==> src/rtl/fetch_stage.sv <==
// IF stage and IF/ID pipeline register: next-PC select, branch/jalr targets, flush bubbles, redirect/flush counters.
// One-cycle latency from a redirect select to IF_PC; stall or CE=0 freezes everything, and rst overrides both.
module fetch_stage #(
  parameter logic [31:0] RESET_PC  = 32'h0000_0000,
  parameter logic [31:0] NOP_INSTR = 32'h0000_0013
) (
  input  logic        clk,
  input  logic        rst,
  input  logic        CE,
  input  logic        stall,
  input  logic [1:0]  PC_mux_sel,
  input  logic [1:0]  branch_PC_mux1_sel,
  input  logic [1:0]  branch_PC_mux2_sel,
  input  logic        flush_signal,
  input  logic [31:0] IF_instr,
  input  logic [31:0] ID_imm,
  input  logic [31:0] ID_rs1_data,
  output logic [31:0] IF_PC,
  output logic [31:0] ID_PC,
  output logic [31:0] ID_instr,
  output logic        ID_valid,
  output logic [15:0] flush_count,
  output logic [15:0] redirect_count
);

  typedef enum logic {BOOT, RUN} state_t;

  state_t      state, state_nxt;
  logic [31:0] b_imm, j_imm, base, offset, branch_target, jalr_sum, jalr_target;
  logic [31:0] pc_plus4, sel_pc, pc_nxt;
  logic        load, bubble, inc_flush, inc_redir;

  assign b_imm         = {{20{IF_instr[31]}}, IF_instr[7], IF_instr[30:25], IF_instr[11:8], 1'b0};
  assign j_imm         = {{12{IF_instr[31]}}, IF_instr[19:12], IF_instr[20], IF_instr[30:21], 1'b0};
  assign branch_target = base + offset;
  assign jalr_sum      = ID_rs1_data + ID_imm;
  assign jalr_target   = {jalr_sum[31:1], 1'b0};
  assign pc_plus4      = IF_PC + 32'd4;

  always_comb begin
    case (branch_PC_mux1_sel)
      2'b01:   base = ID_PC;
      2'b10:   base = ID_PC + 32'd4;
      default: base = IF_PC;
    endcase
    case (branch_PC_mux2_sel)
      2'b00:   offset = b_imm;
      2'b01:   offset = ID_imm;
      2'b10:   offset = 32'd0;
      default: offset = j_imm;
    endcase
    case (PC_mux_sel)
      2'b00:   sel_pc = pc_plus4;
      2'b01:   sel_pc = branch_target;
      2'b10:   sel_pc = jalr_target;
      default: sel_pc = IF_PC;
    endcase
  end

  // BOOT squashes the first fetched slot so ID never sees a word fetched during reset.
  always_comb begin
    state_nxt = state;
    load      = 1'b0;
    bubble    = 1'b0;
    inc_flush = 1'b0;
    inc_redir = 1'b0;
    pc_nxt    = IF_PC;
    if (CE) begin
      if (state == BOOT) begin
        state_nxt = RUN;
        load      = 1'b1;
        bubble    = 1'b1;
        pc_nxt    = RESET_PC + 32'd4;
      end else if (!stall) begin
        load      = 1'b1;
        bubble    = flush_signal;
        inc_flush = flush_signal;
        inc_redir = (PC_mux_sel == 2'b01) || (PC_mux_sel == 2'b10);
        pc_nxt    = sel_pc;
      end
    end
  end

  always_ff @(posedge clk) begin
    if (rst) begin
      state          <= BOOT;
      IF_PC          <= RESET_PC;
      ID_PC          <= 32'd0;
      ID_instr       <= NOP_INSTR;
      ID_valid       <= 1'b0;
      flush_count    <= 16'd0;
      redirect_count <= 16'd0;
    end else begin
      state <= state_nxt;
      if (load) begin
        IF_PC <= pc_nxt;
        if (bubble) begin
          ID_PC    <= 32'd0;
          ID_instr <= NOP_INSTR;
          ID_valid <= 1'b0;
        end else begin
          ID_PC    <= IF_PC;
          ID_instr <= IF_instr;
          ID_valid <= 1'b1;
        end
      end
      if (inc_flush && flush_count != 16'hFFFF)
        flush_count <= flush_count + 16'd1;
      if (inc_redir && redirect_count != 16'hFFFF)
        redirect_count <= redirect_count + 16'd1;
    end
  end

endmodule

==> config.mk <==
export PLATFORM = asap7
export DESIGN_NAME = fetch_stage
export DESIGN_NICKNAME = d
export VERILOG_FILES = /design/src/rtl/fetch_stage.sv
export SDC_FILE = /design/constraint.sdc
export NUM_CORES = 1
export LEC_CHECK = 0
export BUFFER_PORTS_ARGS = -buffer_cell BUFx2_ASAP7_75t_R
export CAP_MARGIN = 25
export CORE_UTILIZATION = 63
export CORNER = TC
export CTS_BUF_LIST = BUFx16f_ASAP7_75t_R
export CTS_CLUSTER_DIAMETER = 15
export DETAILED_ROUTE_END_ITERATION = 7
export PLACE_DENSITY = 0.95
export SYNTH_ARGS = -nofsm -noshare
export SYNTH_HDL_FRONTEND = slang
export SYNTH_SLANG_ARGS = --single-unit
==> constraint.sdc <==
# times in ps, capacitances in fF
create_clock -name clk -period 807 [get_ports clk]
set_input_delay 0 -clock clk [delete_from_list [all_inputs] [get_ports clk]]
set_output_delay 0 -clock clk [all_outputs]
set_load 1 [all_outputs]
==> asap7_excerpts/config.mk <==
# Some lines of asap7/config.mk
# A value set with ?= is a default, which the design's own settings replace.
export DONT_USE_CELLS          = *x1p*_ASAP7* *xp*_ASAP7*
export DONT_USE_CELLS          += SDF* ICG*
export IO_PLACER_H             ?= M4
export IO_PLACER_V             ?= M5
export MIN_ROUTING_LAYER       ?= M2
export MIN_CLK_ROUTING_LAYER   ?= M4
export MAX_ROUTING_LAYER       ?= M7
==> asap7_excerpts/tech.lef <==
# Some lines of asap7/lef/asap7_tech_1x_201209.lef
LAYER M2
  TYPE ROUTING ;
  DIRECTION HORIZONTAL ;
  WIDTH 0.018 ;
  PITCH 0.045 0.036 ;
END M2
LAYER M3
  TYPE ROUTING ;
  DIRECTION VERTICAL ;
  PITCH 0.036 ;
  WIDTH 0.018 ;
END M3
LAYER M4
  TYPE ROUTING ;
  DIRECTION HORIZONTAL ;
  PITCH 0.048 ;
  WIDTH 0.024 ;
END M4
LAYER M5
  TYPE ROUTING ;
  DIRECTION VERTICAL ;
  PITCH 0.048 ;
  WIDTH 0.024 ;
END M5
LAYER M6
  TYPE ROUTING ;
  DIRECTION HORIZONTAL ;
  PITCH 0.064 ;
  WIDTH 0.032 ;
END M6
LAYER M7
  TYPE ROUTING ;
  DIRECTION VERTICAL ;
  PITCH 0.064 ;
  WIDTH 0.032 ;
  TYPE ROUTING ;
  DIRECTION VERTICAL ;
END M7
# Some lines of asap7/lef/asap7sc7p5t_28_R_1x_220121a.lef
SITE asap7sc7p5t
  CLASS CORE ;
  SIZE 0.054 BY 0.270 ;
END asap7sc7p5t
==> asap7_excerpts/setRC.tcl <==
# Some lines of asap7/setRC.tcl
# kohm/um and fF/um, for estimates until the routed wires are extracted.
set_layer_rc -layer M2 -resistance 4.62311E-02 -capacitance 1.84542E-01
set_layer_rc -layer M3 -resistance 3.63251E-02 -capacitance 1.53955E-01
set_layer_rc -layer M4 -resistance 2.03083E-02 -capacitance 1.89434E-01
set_layer_rc -layer M5 -resistance 1.93005E-02 -capacitance 1.71593E-01
set_layer_rc -layer M6 -resistance 1.18619E-02 -capacitance 1.76146E-01
set_layer_rc -layer M7 -resistance 1.25311E-02 -capacitance 1.47030E-01
set_wire_rc -signal -resistance 3.23151E-02 -capacitance 1.73323E-01
set_wire_rc -clock -resistance 5.13971E-02 -capacitance 1.44549E-01
==> asap7_excerpts/cells.lib <==
/* An excerpt, not the whole library; the values are those that the flow read. Cells: for some kinds
   of gate, the type with the most total area after synthesis of run 1. It also covers part of the
   worst setup path after layout of run 1. Some of that path's arcs have their delay table, in full.
   Where several tables fit an arc's edges, the slowest sets its delay; tables that set no delay on
   this path are left out. All files have the units and conditions of the first. Everything else is
   left out. */
/* asap7/lib/NLDM/asap7sc7p5t_AO_RVT_TT_nldm_211120.lib.gz */
library (asap7sc7p5t_AO_RVT_TT_nldm_211120) {
  delay_model : table_lookup;
  capacitive_load_unit (1,ff);
  leakage_power_unit : "1pW";
  time_unit : "1ps";
  voltage_unit : "1V";
  nom_temperature : 25;
  nom_voltage : 0.7;
  operating_conditions (PVT_0P7V_25C) {
    process : 1;
    temperature : 25;
    voltage : 0.7;
  }
  lu_table_template (delay_template_7x7_x1) {
    variable_1 : input_net_transition;
    variable_2 : total_output_net_capacitance;
  }
  cell (AO21x1_ASAP7_75t_R) {
    area : 0.08748;
    pin (Y) {
      direction : output;
      function : "(A1 * A2) + (B)";
      max_capacitance : 46.08;
      timing () {
        related_pin : "A2";
        timing_sense : positive_unate;
        timing_type : combinational;
        cell_fall (delay_template_7x7_x1) {
          index_1 ("5, 10, 20, 40, 80, 160, 320");
          index_2 ("0.72, 1.44, 2.88, 5.76, 11.52, 23.04, 46.08");
          values ( \
            "18.8993, 21.9158, 27.1458, 36.7926, 55.5609, 92.9036, 167.492", \
            "20.3209, 23.341, 28.467, 38.1198, 56.8965, 94.2451, 168.837", \
            "23.3386, 26.3504, 31.5679, 41.2373, 60.0472, 97.4092, 171.982", \
            "28.2761, 31.4172, 36.8163, 46.514, 65.2414, 102.576, 177.176", \
            "35.1346, 38.3814, 43.853, 53.7463, 72.7057, 110.02, 184.604", \
            "44.605, 48.0888, 53.7249, 63.6852, 82.6602, 120.276, 195.039", \
            "57.8188, 61.7924, 67.9445, 78.1838, 97.1148, 134.594, 209.28" \
          );
        }
      }
    }
    pin (A1) {
      direction : input;
      capacitance : 0.556025;
      rise_capacitance : 0.556025;
      fall_capacitance : 0.547479;
    }
    pin (A2) {
      direction : input;
      capacitance : 0.57002;
      rise_capacitance : 0.57002;
      fall_capacitance : 0.56961;
    }
    pin (B) {
      direction : input;
      capacitance : 0.570737;
      rise_capacitance : 0.56451;
      fall_capacitance : 0.570737;
    }
  }
}
/* asap7/lib/NLDM/asap7sc7p5t_SEQ_RVT_TT_nldm_220123.lib */
library (asap7sc7p5t_SEQ_RVT_TT_nldm_220123) {
  cell (DFFHQNx1_ASAP7_75t_R) {
    area : 0.2916;
    leakage_power () {
      value : 229.737;
    }
    pin (QN) {
      direction : output;
      function : "IQN";
      max_capacitance : 46.08;
    }
    pin (CLK) {
      direction : input;
      capacitance : 0.474736;
      rise_capacitance : 0.474467;
      fall_capacitance : 0.474736;
    }
    pin (D) {
      direction : input;
      capacitance : 0.558822;
      rise_capacitance : 0.558822;
      fall_capacitance : 0.555706;
    }
    ff (IQN,IQNN) {
      clocked_on : "CLK";
      next_state : "!D";
    }
  }
}
/* asap7/lib/NLDM/asap7sc7p5t_SIMPLE_RVT_TT_nldm_211120.lib.gz */
library (asap7sc7p5t_SIMPLE_RVT_TT_nldm_211120) {
  lu_table_template (delay_template_7x7_x1) {
    variable_1 : input_net_transition;
    variable_2 : total_output_net_capacitance;
  }
  cell (AND2x2_ASAP7_75t_R) {
    area : 0.08748;
    leakage_power () {
      value : 149.786;
    }
    pin (Y) {
      direction : output;
      function : "(A * B)";
      max_capacitance : 92.16;
    }
    pin (A) {
      direction : input;
      capacitance : 0.483326;
      rise_capacitance : 0.483326;
      fall_capacitance : 0.470103;
    }
    pin (B) {
      direction : input;
      capacitance : 0.526322;
      rise_capacitance : 0.526025;
      fall_capacitance : 0.526322;
    }
  }
  cell (OR5x1_ASAP7_75t_R) {
    area : 0.11664;
    pin (Y) {
      direction : output;
      function : "(A) + (B) + (C) + (D) + (E)";
      max_capacitance : 46.08;
      timing () {
        related_pin : "E";
        timing_sense : positive_unate;
        timing_type : combinational;
        cell_fall (delay_template_7x7_x1) {
          index_1 ("5, 10, 20, 40, 80, 160, 320");
          index_2 ("0.72, 1.44, 2.88, 5.76, 11.52, 23.04, 46.08");
          values ( \
            "45.4282, 49.9858, 57.2298, 69.0952, 89.6148, 127.793, 202.651", \
            "46.5301, 51.051, 58.3369, 70.1981, 90.7104, 128.885, 203.747", \
            "48.4148, 52.9409, 60.2208, 72.0801, 92.6114, 130.787, 205.631", \
            "51.6454, 56.1852, 63.4548, 75.3126, 95.836, 134.026, 208.878", \
            "56.4926, 61.1164, 68.4875, 80.4544, 101.062, 139.182, 214.048", \
            "62.7173, 67.5539, 75.1443, 87.3886, 108.389, 146.953, 221.826", \
            "71.0968, 76.2651, 84.3625, 97.1768, 118.579, 157.382, 232.573" \
          );
        }
      }
    }
    pin (A) {
      direction : input;
      capacitance : 0.516661;
      rise_capacitance : 0.516661;
      fall_capacitance : 0.515297;
    }
    pin (B) {
      direction : input;
      capacitance : 0.469667;
      rise_capacitance : 0.458156;
      fall_capacitance : 0.469667;
    }
    pin (C) {
      direction : input;
      capacitance : 0.468006;
      rise_capacitance : 0.456165;
      fall_capacitance : 0.468006;
    }
    pin (D) {
      direction : input;
      capacitance : 0.468636;
      rise_capacitance : 0.457041;
      fall_capacitance : 0.468636;
    }
    pin (E) {
      direction : input;
      capacitance : 0.505944;
      rise_capacitance : 0.493509;
      fall_capacitance : 0.505944;
    }
  }
  cell (XNOR2x1_ASAP7_75t_R) {
    area : 0.17496;
    pin (Y) {
      direction : output;
      function : "(A * B) + (!A * !B)";
      max_capacitance : 46.08;
      timing () {
        related_pin : "B";
        timing_sense : positive_unate;
        timing_type : combinational;
        when : "A";
        cell_fall (delay_template_7x7_x1) {
          index_1 ("5, 10, 20, 40, 80, 160, 320");
          index_2 ("0.72, 1.44, 2.88, 5.76, 11.52, 23.04, 46.08");
          values ( \
            "17.3507, 19.8004, 24.2503, 32.6754, 49.1452, 81.8777, 147.213", \
            "19.1761, 21.5968, 26.0556, 34.4887, 50.9703, 83.7253, 149.04", \
            "22.696, 25.1206, 29.5674, 38.0097, 54.4997, 87.2699, 152.594", \
            "28.4958, 30.9651, 35.5032, 43.9435, 60.4816, 93.2513, 158.608", \
            "36.5114, 39.0664, 43.6352, 52.0927, 68.6626, 101.473, 166.807", \
            "47.3347, 50.1134, 54.8961, 63.4127, 79.9219, 112.735, 178.112", \
            "62.1633, 65.3265, 70.4781, 79.2042, 95.6688, 128.389, 193.74" \
          );
        }
      }
    }
    pin (A) {
      direction : input;
      capacitance : 1.51956;
      rise_capacitance : 1.48636;
      fall_capacitance : 1.51956;
    }
    pin (B) {
      direction : input;
      capacitance : 1.51635;
      rise_capacitance : 1.50544;
      fall_capacitance : 1.51635;
    }
  }
  cell (XNOR2x2_ASAP7_75t_R) {
    area : 0.16038;
    leakage_power () {
      value : 236.537;
    }
    pin (Y) {
      direction : output;
      function : "(A * B) + (!A * !B)";
      max_capacitance : 92.16;
    }
    pin (A) {
      direction : input;
      capacitance : 0.972655;
      rise_capacitance : 0.968393;
      fall_capacitance : 0.972655;
    }
    pin (B) {
      direction : input;
      capacitance : 0.940348;
      rise_capacitance : 0.940348;
      fall_capacitance : 0.83577;
    }
  }
}
# [Cells and area after synthesis of run 1, for the excerpt's cell types]
[synth_cell_usage] cell="DFFHQNx1" n=130 area_um2=37.908
[synth_cell_usage] cell="AND2x2" n=192 area_um2=16.796
[synth_cell_usage] cell="XNOR2x2" n=80 area_um2=12.830
[synth_cell_usage] cell="AO21x1" n=128 area_um2=11.197
[synth_cell_usage] cell="OR5x1" n=16 area_um2=1.866
[synth_cell_usage] cell="XNOR2x1" n=1 area_um2=0.175
[synth_cell_usage] cell="other types (32)" n=1012 area_um2=102.075
[synth_cell_usage] cell="all cells" n=1559 area_um2=182.848

# [Cell delays on the worst setup path of the routed design of run 1]
# Extracted parasitics: loads include the wires, and delays are computed at the effective capacitance, not at the whole load.
[layout_launch] path_kind="reg2reg" launch_clock_arrival_ps=64.8
[layout_path_arcs] cell="DFFHQNx1" arc="CLK to QN" edges="rise to fall" wire_delay_in_ps=0.0 in_slew_ps=13.4 fanout=8 load_cap_fF=6.14 arc_delay_ps=75.2
[layout_path_arcs] cell="OR5x1" arc="A to Y" edges="fall to fall" wire_delay_in_ps=0.8 in_slew_ps=57.4 fanout=5 load_cap_fF=4.12 arc_delay_ps=65.7
[layout_path_arcs] cell="OR5x1" arc="E to Y" edges="fall to fall" wire_delay_in_ps=0.6 in_slew_ps=42.2 fanout=4 load_cap_fF=3.43 arc_delay_ps=65.9
[layout_path_arcs] cell="OR5x1" arc="D to Y" edges="fall to fall" wire_delay_in_ps=0.4 in_slew_ps=36.6 fanout=5 load_cap_fF=3.96 arc_delay_ps=66.8
[layout_path_arcs] cell="OR4x1" arc="C to Y" edges="fall to fall" wire_delay_in_ps=0.5 in_slew_ps=41.1 fanout=5 load_cap_fF=4.74 arc_delay_ps=60.3
[layout_path_arcs] cell="OR4x1" arc="D to Y" edges="fall to fall" wire_delay_in_ps=1.0 in_slew_ps=44.7 fanout=4 load_cap_fF=3.74 arc_delay_ps=57.2
[layout_path_arcs] cell="OR3x1" arc="C to Y" edges="fall to fall" wire_delay_in_ps=0.7 in_slew_ps=36.7 fanout=4 load_cap_fF=3.23 arc_delay_ps=44.9
[layout_path_arcs] cell="OR3x1" arc="C to Y" edges="fall to fall" wire_delay_in_ps=0.3 in_slew_ps=30.5 fanout=3 load_cap_fF=2.16 arc_delay_ps=39.6
[layout_path_arcs] cell="OR2x2" arc="B to Y" edges="fall to fall" wire_delay_in_ps=0.1 in_slew_ps=22.7 fanout=3 load_cap_fF=3.22 arc_delay_ps=32.1
[layout_path_arcs] cell="XNOR2x1" arc="B to Y" edges="fall to fall" wire_delay_in_ps=0.2 in_slew_ps=18.2 fanout=1 load_cap_fF=0.76 arc_delay_ps=22.2
[layout_path_arcs] cell="AO21x1" arc="A2 to Y" edges="fall to fall" wire_delay_in_ps=0.1 in_slew_ps=13.9 fanout=1 load_cap_fF=0.62 arc_delay_ps=21.1
[layout_path_arcs] cell="OR4x1" arc="C to Y" edges="fall to fall" wire_delay_in_ps=0.0 in_slew_ps=10.9 fanout=1 load_cap_fF=1.27 arc_delay_ps=40.3
[layout_path_arcs] cell="OA31x2" arc="A3 to Y" edges="fall to fall" wire_delay_in_ps=0.1 in_slew_ps=18.0 fanout=1 load_cap_fF=0.75 arc_delay_ps=25.5
[layout_capture] arrival_ps=686.4 t_required_ps=857.2 slack_ps=170.8

==> results of run 1 <==
stage by stage:
| stage | utilization (%) | std cells |
|---|---|---|
| final | 74.2 | 1946 |
| after global routing | 74.2 | 1946 |
| after CTS | 74.2 | 1946 |
| after detailed placement | 69.7 | 1843 |
| after global placement | 69.6 | 1842 |
| after floorplan | - | 1559 |
cells in the mapped netlist:
master    number  share of area [%]
INVx1        198                4.7
AND2x2       192                9.2
DFFHQNx1     130                 21
AO21x1       128                6.1
XNOR2x2       80                7.0
BUFx2         79                3.1
NAND2x1       70                3.3
OAI22x1       70                5.6
XOR2x2        64                5.6
NOR2x1        55                2.6
AND3x1        54                2.6
MAJx2         54                3.9
OR3x1         45                2.2
OA21x2        39                2.2
OR2x2         36                1.7
OAI21x1       34                2.2
AO32x1        33                2.1
OR4x1         29                1.6
AOI21x1       26                1.7
OA31x2        19                2.3
OA211x2       17                1.1
OR5x1         16                1.0
AO22x1        14                1.0
AOI22x1       14                1.1
AND4x1        12               0.67
AO221x1       10               0.80
NOR3x1         9               0.79
AO31x2         7               0.89
AOI211x1       7               0.67
AND5x1         4               0.26
OA22x2         3               0.24
BUFx3          2              0.096
FAx1           2               0.22
NAND3x1        2               0.18
OA222x2        2               0.19
AO211x2        1               0.13
AO222x2        1              0.096
XNOR2x1        1              0.096
state kept, by name, summed over array words and instances (netlist names):
name,flops
ID_PC,32
ID_instr,32
IF_PC,32
flush_count,16
redirect_count,16
ID_valid,1
state,1
how the worst max path moves through the flow:
stage / startpoint / end / slack, ps / cells past startpoint
floorplan: IF_PC[6] / IF_PC[30] / 230 / 12
detailed placement: IF_PC[2] / IF_PC[30] / 196 / 12
global route: IF_PC[2] / IF_PC[30] / 164 / 12
finish: IF_PC[2] / IF_PC[30] / 171 / 12
global placement: IF_PC[2] / IF_PC[30] / 206 / 12
CTS: IF_PC[2] / IF_PC[30] / 183 / 12
report_power, final:
group | internal, uW | leakage [uW] | total, uW | switching, uW
combinational | 81.2 | 0.163 | 165 | 84.1
sequential | 195 | 0.0285 | 197 | 2.24
clock | 163 | 0.0110 | 272 | 109
layout by cell type (no fill, tap or decap), types with 55 or more instances in the layout:
master,count
OAI22x1,70
AO21x1,128
NAND2x1,70
AND2x2,192
INVx1,197
BUFx2,306
NOR2x1,55
XOR2x2,64
DFFHQNx1,130
XNOR2x2,80
worst max-delay path, stage by stage (launching register included):
cell and delay [ps]:
DFFHQNx1 75, OR5x1 66, OR5x1 66, OR5x1 67
OR4x1 60, OR4x1 57, OR3x1 45, OR3x1 40
OR2x2 32, XNOR2x1 22, AO21x1 21, OR4x1 40
OA31x2 25
cell families (layout without fill, tap and decap cells):
group	Yosys count	count (layout)	synth area share, %
simple gates	524	524	26.2
compound gates	425	425	28.3
buf+inv	279	542	7.98
xor+xnor	145	145	12.7
flops	130	130	20.7
fa+ha+maj	56	56	4.10
routing by layer:
metal  GRT usage [%]  vias to the layer above
M1                 -                     5881
M4              4.51                      236
M7                 0                        -
M5              5.24                        0
M2              30.9                     8175
M6                 0                        0
M3              35.0                     1299
area by class of cell:
| cell class | count | area [um^2] |
|---|---|---|
| repair buffers | 312 | 22.9 |
| well taps | 124 | 3.62 |
| fillers | 1275 | 73.6 |
| clock inverters | 14 | 1.87 |
| flip-flops and latches | 130 | 37.9 |
| clock buffers | 18 | 5.77 |
| inverters | 198 | 8.69 |
| multi-input cells | 1150 | 130 |
==> impl_metrics.py, run 1 <==
metrics = {
    "die": {
        "core_area_um2": 285,
        "initial_utilization_pct": 64.2,
        "floorplan.die_area_um2": 362,
        "dieHeight_um": 19.0,
        "die_w_um": 19.0,
        "top_level_ports": 236,
        "row_count": 62,
    },
    "routing": {
        "finalWirelength_um": 4780,
        "m4_length_um": 628,
        "drt-wirelength-per-cell_um": 2.46,
        "drc": 0,
        "drt_iter0_drc": 454,
        "wl_m2_um": 1400,
        "dr.max_layer_used": "M5",
        "ant_nets": 0,
        "route.m3.wl_um": 2510,
        "dr.pass1.iters": 4,
        "drt-vias-per-instance": 8.01,
        "routed-via-count": 15600,
    },
    "power": {
        "p_per_area_nw_per_um2": 3000,
        "power_leakage_uw": 0.203,
        "vdd_drop_max_v": 0.00257,
        "finalPower_uw": 634,
    },
    "timing": {
        "grt_setup_unrepaired": "no",
        "whs_ps": 2.02,
        "totalNegativeSetupSlack_ps": 0,
        "hold_viol_final": 0,
        "tightest_slew_ps": 220,
        "setup_viol": 0,
        "slew_violations": 0,
        "setup_slack_ps": 171,
        "period_share_pct": 78.8,
        "max_slew_margin_pct": 31.4,
        "fin_skew_ps": 13.3,
        "period_needed_ps": 636,
        "fmax_mhz": 1570,
    },
    "setup_path": {
        "r2r_setup_slack_ps": 171,
        "worstSetupPathType": "reg -> reg",
        "r2r_start": "IF_PC[2]",
        "crit_fanout": 8,
        "cp-start-kind": "flop",
        "rr_worst_depth": 12,
        "worstPathArrival_ps": 686,
        "worstSetupEndpointType": "flop",
        "r2r_end": "IF_PC[30]",
        "required_ps": 857,
    },
    "grt": {
        "grt_pass1_wl_um": 7280,
        "grt_start_max_net_pins": 70,
        "grt_usage_pct": 15.7,
        "grt_pass1_vias": 14400,
        "grt_overflow": 0,
    },
    "placement": {
        "dp_hpwl_um": 3630,
        "place_area_um2": 198,
        "gp_congestion": 0.661,
        "dp_slack_ps": 196,
        "io_buffers": 235,
    },
    "clock_tree": {
        "hold_buffers": 71,
        "clock_latency_ps": 66,
        "cts_tree": "built",
        "cts_buffer_depth": 2,
        "cts_buffers": 17,
        "post_cts_resized": 0,
        "clkSlewWorstSetupHoldPaths_ps": 13,
        "htree_levels": 4,
        "root_buffer": "BUFx16f",
        "cts_sinks": 130,
        "post-cts-setup-buffer-count": 0,
    },
    "logic_synthesis": {
        "syn_inst": 1559,
        "synth_nets": 1668,
        "avgSynthCellArea_um2": 0.117,
        "yosysSeqAreaShare_pct": 20.7,
        "yosys_warnings": 1,
        "synth_area_um2": 183,
        "ys_seq_elements": 130,
        "yosysUniqueCellTypes": 38,
    },
    "job": {
        "cap_violations": 0,
    },
    "layout": {
        "layout.nets": 1918,
        "drive_gt1_share_pct": 47.2,
        "layout-area-overhead-vs-synth_pct": 15.5,
        "final_area_um2": 211,
        "diodes": 0,
    },
    "hold_path": {
        "hold_class": "in -> reg",
        "whs_endpoint": "ID_instr[31]",
        "min_from": "IF_instr[31]",
        "min_path_cells": 5,
    },
    "outcome": {
        "outcome": "completed",
    },
}
No activity file was read; power rests on OpenSTA's default activity.
==> run 2: changes to the inputs <==
Settings changed: CORE_UTILIZATION 63 to 59.
Clock period 807 ps to 606 ps, I/O delays scaled along.
==> run 2 against run 1 <==
Effect of this change:
- global-route usage shrank 1.1 points
- die area is 6.1% higher
- register-to-register slack got worse by 160 ps
- cell area up 1.0%
- clock skew decreased by 0.13 ps
- count of clock-buffer cells in the layout grew 3
- total power increased by 35%
- first-iteration DRC count decreased by 33%
- clock power up 37%
- hold slack better by 1.6 ps
- wire length fell by 1.5%
- via count fell by 0.46%
- critical path type unchanged
- highest routed layer is now M6
==> impl_metrics.py, run 2 (synthesis results as in run 1) <==
metrics = {
    "setup_path": {
        "cp_slowest_cell": "OR5x1",
        "worstPathArrival_ps": 646,
        "crit_fanout": 5,
        "required_ps": 657,
        "r2r_start": "IF_PC[4]",
        "worstSetupPathType": "reg -> reg",
        "worstPathCellList": "OR5x1, OR5x1, OR5x1, OR4x1, OR4x1, OR3x1, OR3x1, OR2x2, XNOR2x1, AO21x1, OR4x1, OA31x2",
        "cpPeakStageDelay_ps": 63,
        "critical_path.startpoint": "IF_PC[4]",
        "cp-start-kind": "flop",
        "worstSetupEndpointType": "flop",
    },
    "power": {
        "p_clk_share_pct": 43.6,
        "p_int_uw": 611,
        "finalPower_uw": 858,
        "p_per_area_nw_per_um2": 4020,
        "vdd_drop_max_v": 0.00320,
        "power_leakage_uw": 0.207,
        "p_seq_share_pct": 30.5,
        "power_switching_uw": 247,
        "p_comb_share_pct": 25.9,
        "power_switching_share_pct": 28.8,
    },
    "clock_tree": {
        "cts_sinks": 130,
        "cts_buffers": 17,
        "clkSlewWorstSetupHoldPaths_ps": 13,
        "cts_buffer_depth": 2,
        "htree_levels": 4,
        "cts_tree": "built",
        "clock_latency_ps": 67,
        "root_buffer": "BUFx16f",
    },
    "die": {
        "core_area_um2": 303,
        "initial_utilization_pct": 60.3,
        "die_w_um": 19.6,
        "row_count": 64,
        "floorplan.die_area_um2": 384,
        "top_level_ports": 236,
        "dieHeight_um": 19.6,
    },
    "timing": {
        "fmax_mhz": 1680,
        "grt_setup_unrepaired": "no",
        "hold_viol_final": 0,
        "period_needed_ps": 594,
        "setup_viol": 0,
        "fin_skew_ps": 13.2,
        "tightest_slew_ps": 235,
        "whs_ps": 3.64,
        "totalNegativeSetupSlack_ps": 0,
        "max_slew_margin_pct": 26.7,
        "period_share_pct": 98.1,
        "slew_violations": 0,
    },
    "grt": {
        "grt_overflow": 0,
        "grt_start_max_net_pins": 88,
        "grt_pass1_wl_um": 7200,
        "grt_pass1_vias": 14500,
        "grt_usage_pct": 14.6,
    },
    "layout": {
        "utilization_pct": 70.4,
        "layout_common_cells": "310 x BUFx2, 197 x INVx1, 192 x AND2x2",
        "multi_input_area_um2": 130,
        "layout_commonest_cell": "BUFx2",
        "nFillCells": 1413,
        "diodes": 0,
        "seqCellArea_um2": 37.9,
        "layout-area-overhead-vs-synth_pct": 16.7,
        "drive_gt1_share_pct": 47.8,
        "layout.nets": 1940,
        "reg.largest.list": "ID_PC: 32 flops, ID_instr: 32 flops, IF_PC: 32 flops",
    },
    "routing": {
        "route.m3.wl_um": 2430,
        "routed-via-count": 15500,
        "drt_iter0_drc": 304,
        "finalWirelength_um": 4710,
        "drc": 0,
        "ant_nets": 0,
        "m4_length_um": 607,
        "dr.pass1.iters": 5,
        "wl_m2_um": 1430,
        "drt-vias-per-instance": 7.87,
        "dr.max_layer_used": "M6",
        "drt-wirelength-per-cell_um": 2.39,
    },
    "hold_path": {
        "hold_class": "in -> reg",
        "min_from": "IF_instr[11]",
    },
    "placement": {
        "dp_hpwl_um": 3650,
        "io_buffers": 235,
        "gp_congestion": 0.637,
    },
    "outcome": {
        "outcome": "completed",
    },
    "job": {
        "cap_violations": 0,
    },
}
## run 2: cell count changes in the layout (fill, tap and decap cells not counted), sizes merged
cell / delta
CKINVDC: -1
BUF: +25
INV: -2
## run 2: final timing paths
check,end,slack (ps),depth (start not counted)
worst max-delay path,IF_PC[30],12,12
worst min-delay path,ID_instr[11],4,6
worst max register to register,IF_PC[30],12,12
worst min register to register,redirect_count[15],59,1
## run 2: final cells by class
class	count	area share, %
multi-input cells	1150	61.1
flip-flops and latches	130	17.8
repair buffers	334	11.7
inverters	198	4.07
clock buffers	21	3.16
well taps	128	1.75
clock inverters	11	0.478
## run 2: worst max-delay path: cells and delay by family (launching register included)
| family | cells | cell delay (ps) |
|---|---|---|
| DFF | 1 | 63 |
| AOI/OAI and AO/OA | 2 | 46 |
| xor gates and xnor gates | 1 | 23 |
| and+or+nand+nor | 9 | 446 |
## run 2: layer usage
layer	vias up	GRT usage, %
M3	1258	32.0
M4	214	4.39
M7	-	0
M6	0	0
M5	2	4.91
M2	8121	29.0
M1	5925	-
## run 2: timing repair
action,CTS,global route
resized for setup,0,0
endpoints found under the hold margin,48,0
setup buffers,0,2
hold buffers,75,0
endpoints found under the setup margin,0,1
## run 2: stage by stage
step | setup slack, ps | cell area (um^2) | std cells
floorplan | 28.8 | 183 | 1559
global placement | 39.1 | 200 | 1862
detailed placement | 27.2 | 200 | 1863
CTS | 13.6 | 213 | 1970
global route | 2.76 | 213 | 1972
finish | 11.6 | 213 | 1972
## run 2: power by group through the flow
| stage | clock network, uW | registers (uW) | logic (uW) |
|---|---|---|---|
| 6_report | 374 | 262 | 222 |
| 2_1_floorplan | 0 | 268 | 174 |
| 3_5_place_dp | 0 | 269 | 211 |
| 3_3_place_gp | 0 | 269 | 208 |
| 5_1_grt | 384 | 262 | 230 |
| 4_1_cts | 375 | 262 | 220 |
==> run 3: changes to the inputs <==
Settings changed: CORE_UTILIZATION 59 to 63, CTS_BUF_LIST BUFx16f_ASAP7_75t_R to BUFx8_ASAP7_75t_R BUFx16f_ASAP7_75t_R.
Clock period 606 ps to 750 ps, I/O delays scaled along.
==> run 3 against run 2 <==
Effect of this change:
- critical path depth up 1
- largest power group unchanged
- maximum frequency is 8.4% lower
- count of clock-buffer cells in the layout did not move
- non-clock buffer count rose by 33
- total power fell by 21%
- the flow now finishes with violations (hold timing)
- clock skew up 5.9 ps
- combinational power decreased by 17%
- critical path type unchanged
- final cell count increased by 1.4%
- flip-flop and latch count unchanged
- first-iteration DRC count grew 34%
- critical endpoint unchanged
- utilization up 5.0 points
==> impl_metrics.py, run 3 (synthesis results as in run 1) <==
metrics = {
    "outcome": {
        "outcome": "finished, violations left",
        "violations": "hold timing",
    },
    "layout": {
        "drive_gt1_share_pct": 48.6,
        "layout.nets": 1973,
        "layout_common_cells": "360 x BUFx2, 199 x INVx1, 192 x AND2x2",
        "reg.largest.list": "ID_PC: 32 flops, ID_instr: 32 flops, IF_PC: 32 flops",
        "layout_commonest_cell": "BUFx2",
        "utilization_pct": 75.3,
        "nFillCells": 1273,
        "final_area_um2": 214,
        "diodes": 0,
        "layout-area-overhead-vs-synth_pct": 17.3,
    },
    "routing": {
        "drt_iter0_drc": 406,
        "drc": 0,
        "routed-via-count": 16200,
        "drt-vias-per-instance": 8.10,
        "dr.pass1.iters": 4,
        "ant_nets": 0,
        "finalWirelength_um": 4990,
        "drt-wirelength-per-cell_um": 2.50,
    },
    "clock_tree": {
        "cts_sinks": 130,
        "cts_buffers": 17,
        "post_cts_resized": 0,
        "cts_buffer_depth": 2,
        "clock_latency_ps": 91,
        "cts_tree": "built",
        "root_buffer": "BUFx8",
        "clkSlewWorstSetupHoldPaths_ps": 14,
        "htree_levels": 4,
    },
    "setup_path": {
        "worstPathCellList": "OR5x1, OR5x1, OR5x1, OR4x1, OR4x1, OR3x1, OR3x1, OR2x2, XNOR2x1, AO21x1, OR4x1, OA31x2, BUFx2",
        "worstSetupEndpointType": "flop",
        "required_ps": 828,
        "cpPeakStageDelay_ps": 77,
        "worstSetupPathType": "reg -> reg",
        "cp-start-kind": "flop",
        "cp_slowest_cell": "DFFHQNx1",
        "worst-path-buf-inv": 1,
        "crit_fanout": 8,
        "worstPathArrival_ps": 726,
        "r2r_setup_slack_ps": 101,
        "critPathTopFamily": "simple AND/OR/NAND/NOR gates",
    },
    "grt": {
        "grt_usage_pct": 16.3,
        "grt_start_max_net_pins": 79,
        "grt_pass1_vias": 15000,
        "grt_overflow": 0,
        "grt_pass1_wl_um": 7570,
    },
    "power": {
        "p_per_area_nw_per_um2": 3170,
        "power_switching_share_pct": 29.1,
        "vdd_drop_max_v": 0.00235,
        "p_comb_share_pct": 27.2,
        "power_leakage_uw": 0.206,
        "p_clk_share_pct": 41.7,
        "p_seq_share_pct": 31.1,
        "power_switching_uw": 198,
        "p_int_uw": 482,
    },
    "timing": {
        "max_slew_margin_pct": 34.4,
        "whs_ps": -0.168,
        "grt_setup_unrepaired": "no",
        "slew_violations": 0,
        "tightest_slew_ps": 210,
        "totalNegativeSetupSlack_ps": 0,
        "setup_viol": 0,
        "fmax_mhz": 1540,
        "fin_skew_ps": 19.1,
        "hold_viol_final": 1,
        "period_share_pct": 86.5,
        "period_needed_ps": 649,
    },
    "hold_path": {
        "hold_class": "in -> reg",
    },
    "placement": {
        "gp_congestion": 0.656,
        "io_buffers": 235,
        "dp_hpwl_um": 3630,
        "place_area_um2": 198,
    },
    "die": {
        "initial_utilization_pct": 64.2,
        "top_level_ports": 236,
        "core_area_um2": 285,
        "dieHeight_um": 19.0,
        "row_count": 62,
        "die_w_um": 19.0,
        "floorplan.die_area_um2": 362,
    },
    "job": {
        "cap_violations": 0,
    },
}
run 3: cell count changes in the layout (fill, tap and decap cells not counted), moves of 2 or more:
cell / previous run / this run
BUFx16f: 21 / 18
BUFx8: 0 / 3
INVx1: 197 / 199
BUFx2: 310 / 360
BUFx6f: 4 / 2
INVx3: 6 / 3
BUFx3: 20 / 5
run 3: what timing repair did:
action / CTS / global route
hold buffers: 123 / 2
setup buffers: 0 / 0
hold endpoints to repair: 54 / 2
run 3: area by class of cell:
class                           instances  area [um^2]  share of cell area (%)
Clock buffer                           21         6.30                    2.94
Clock inverter                         10        0.642                   0.299
Tap cell                              124         3.62                    1.69
Inverter                              198         8.69                    4.05
Multi-Input combinational cell       1150          130                    60.8
Timing Repair Buffer                  367         27.0                    12.6
Sequential cell                       130         37.9                    17.7
run 3: worst paths after layout:
kind | from | end | cells after the start
max | IF_PC[2] | IF_PC[30] | 13
min | IF_instr[0] | ID_instr[0] | 7
max reg2reg | IF_PC[2] | IF_PC[30] | 13
min reg2reg | redirect_count[15] | redirect_count[15] | 1
run 3: power by group through the flow:
stage | sequential [uW] | combinational (uW) | clock (uW)
4_1_cts | 212 | 181 | 281
5_1_grt | 212 | 190 | 289
6_report | 212 | 185 | 283
3_5_place_dp | 217 | 170 | 0
3_3_place_gp | 217 | 167 | 0
2_1_floorplan | 217 | 140 | 0
run 3: worst reg2reg max path, stage delays in order (launching register included):
cell and delay [ps]:
DFFHQNx1 77, OR5x1 67, OR5x1 66, OR5x1 68, OR4x1 62, OR4x1 58, OR3x1 45, OR3x1 42
OR2x2 33, XNOR2x1 22, AO21x1 21, OR4x1 40, OA31x2 25, BUFx2 19
run 3: per-layer routing:
layer,up-vias,track usage (%),wire length (um)
M7,-,0,0
M3,1400,36.5,2620
M4,259,4.84,626
M5,2,5.72,262
M6,0,0,12
M2,8552,31.6,1470
M1,5991,-,-
run 3: stage by stage:
step	cells	hold WS, ps	power, uW	worst slack, ps
after floorplan	1559	6.85	357	173
after global placement	1843	25.1	385	140
after detailed placement	1844	25.5	387	129
after CTS	1998	0.726	675	104
after global routing	2000	1.94	691	93.2
final	2000	-0.168	680	101
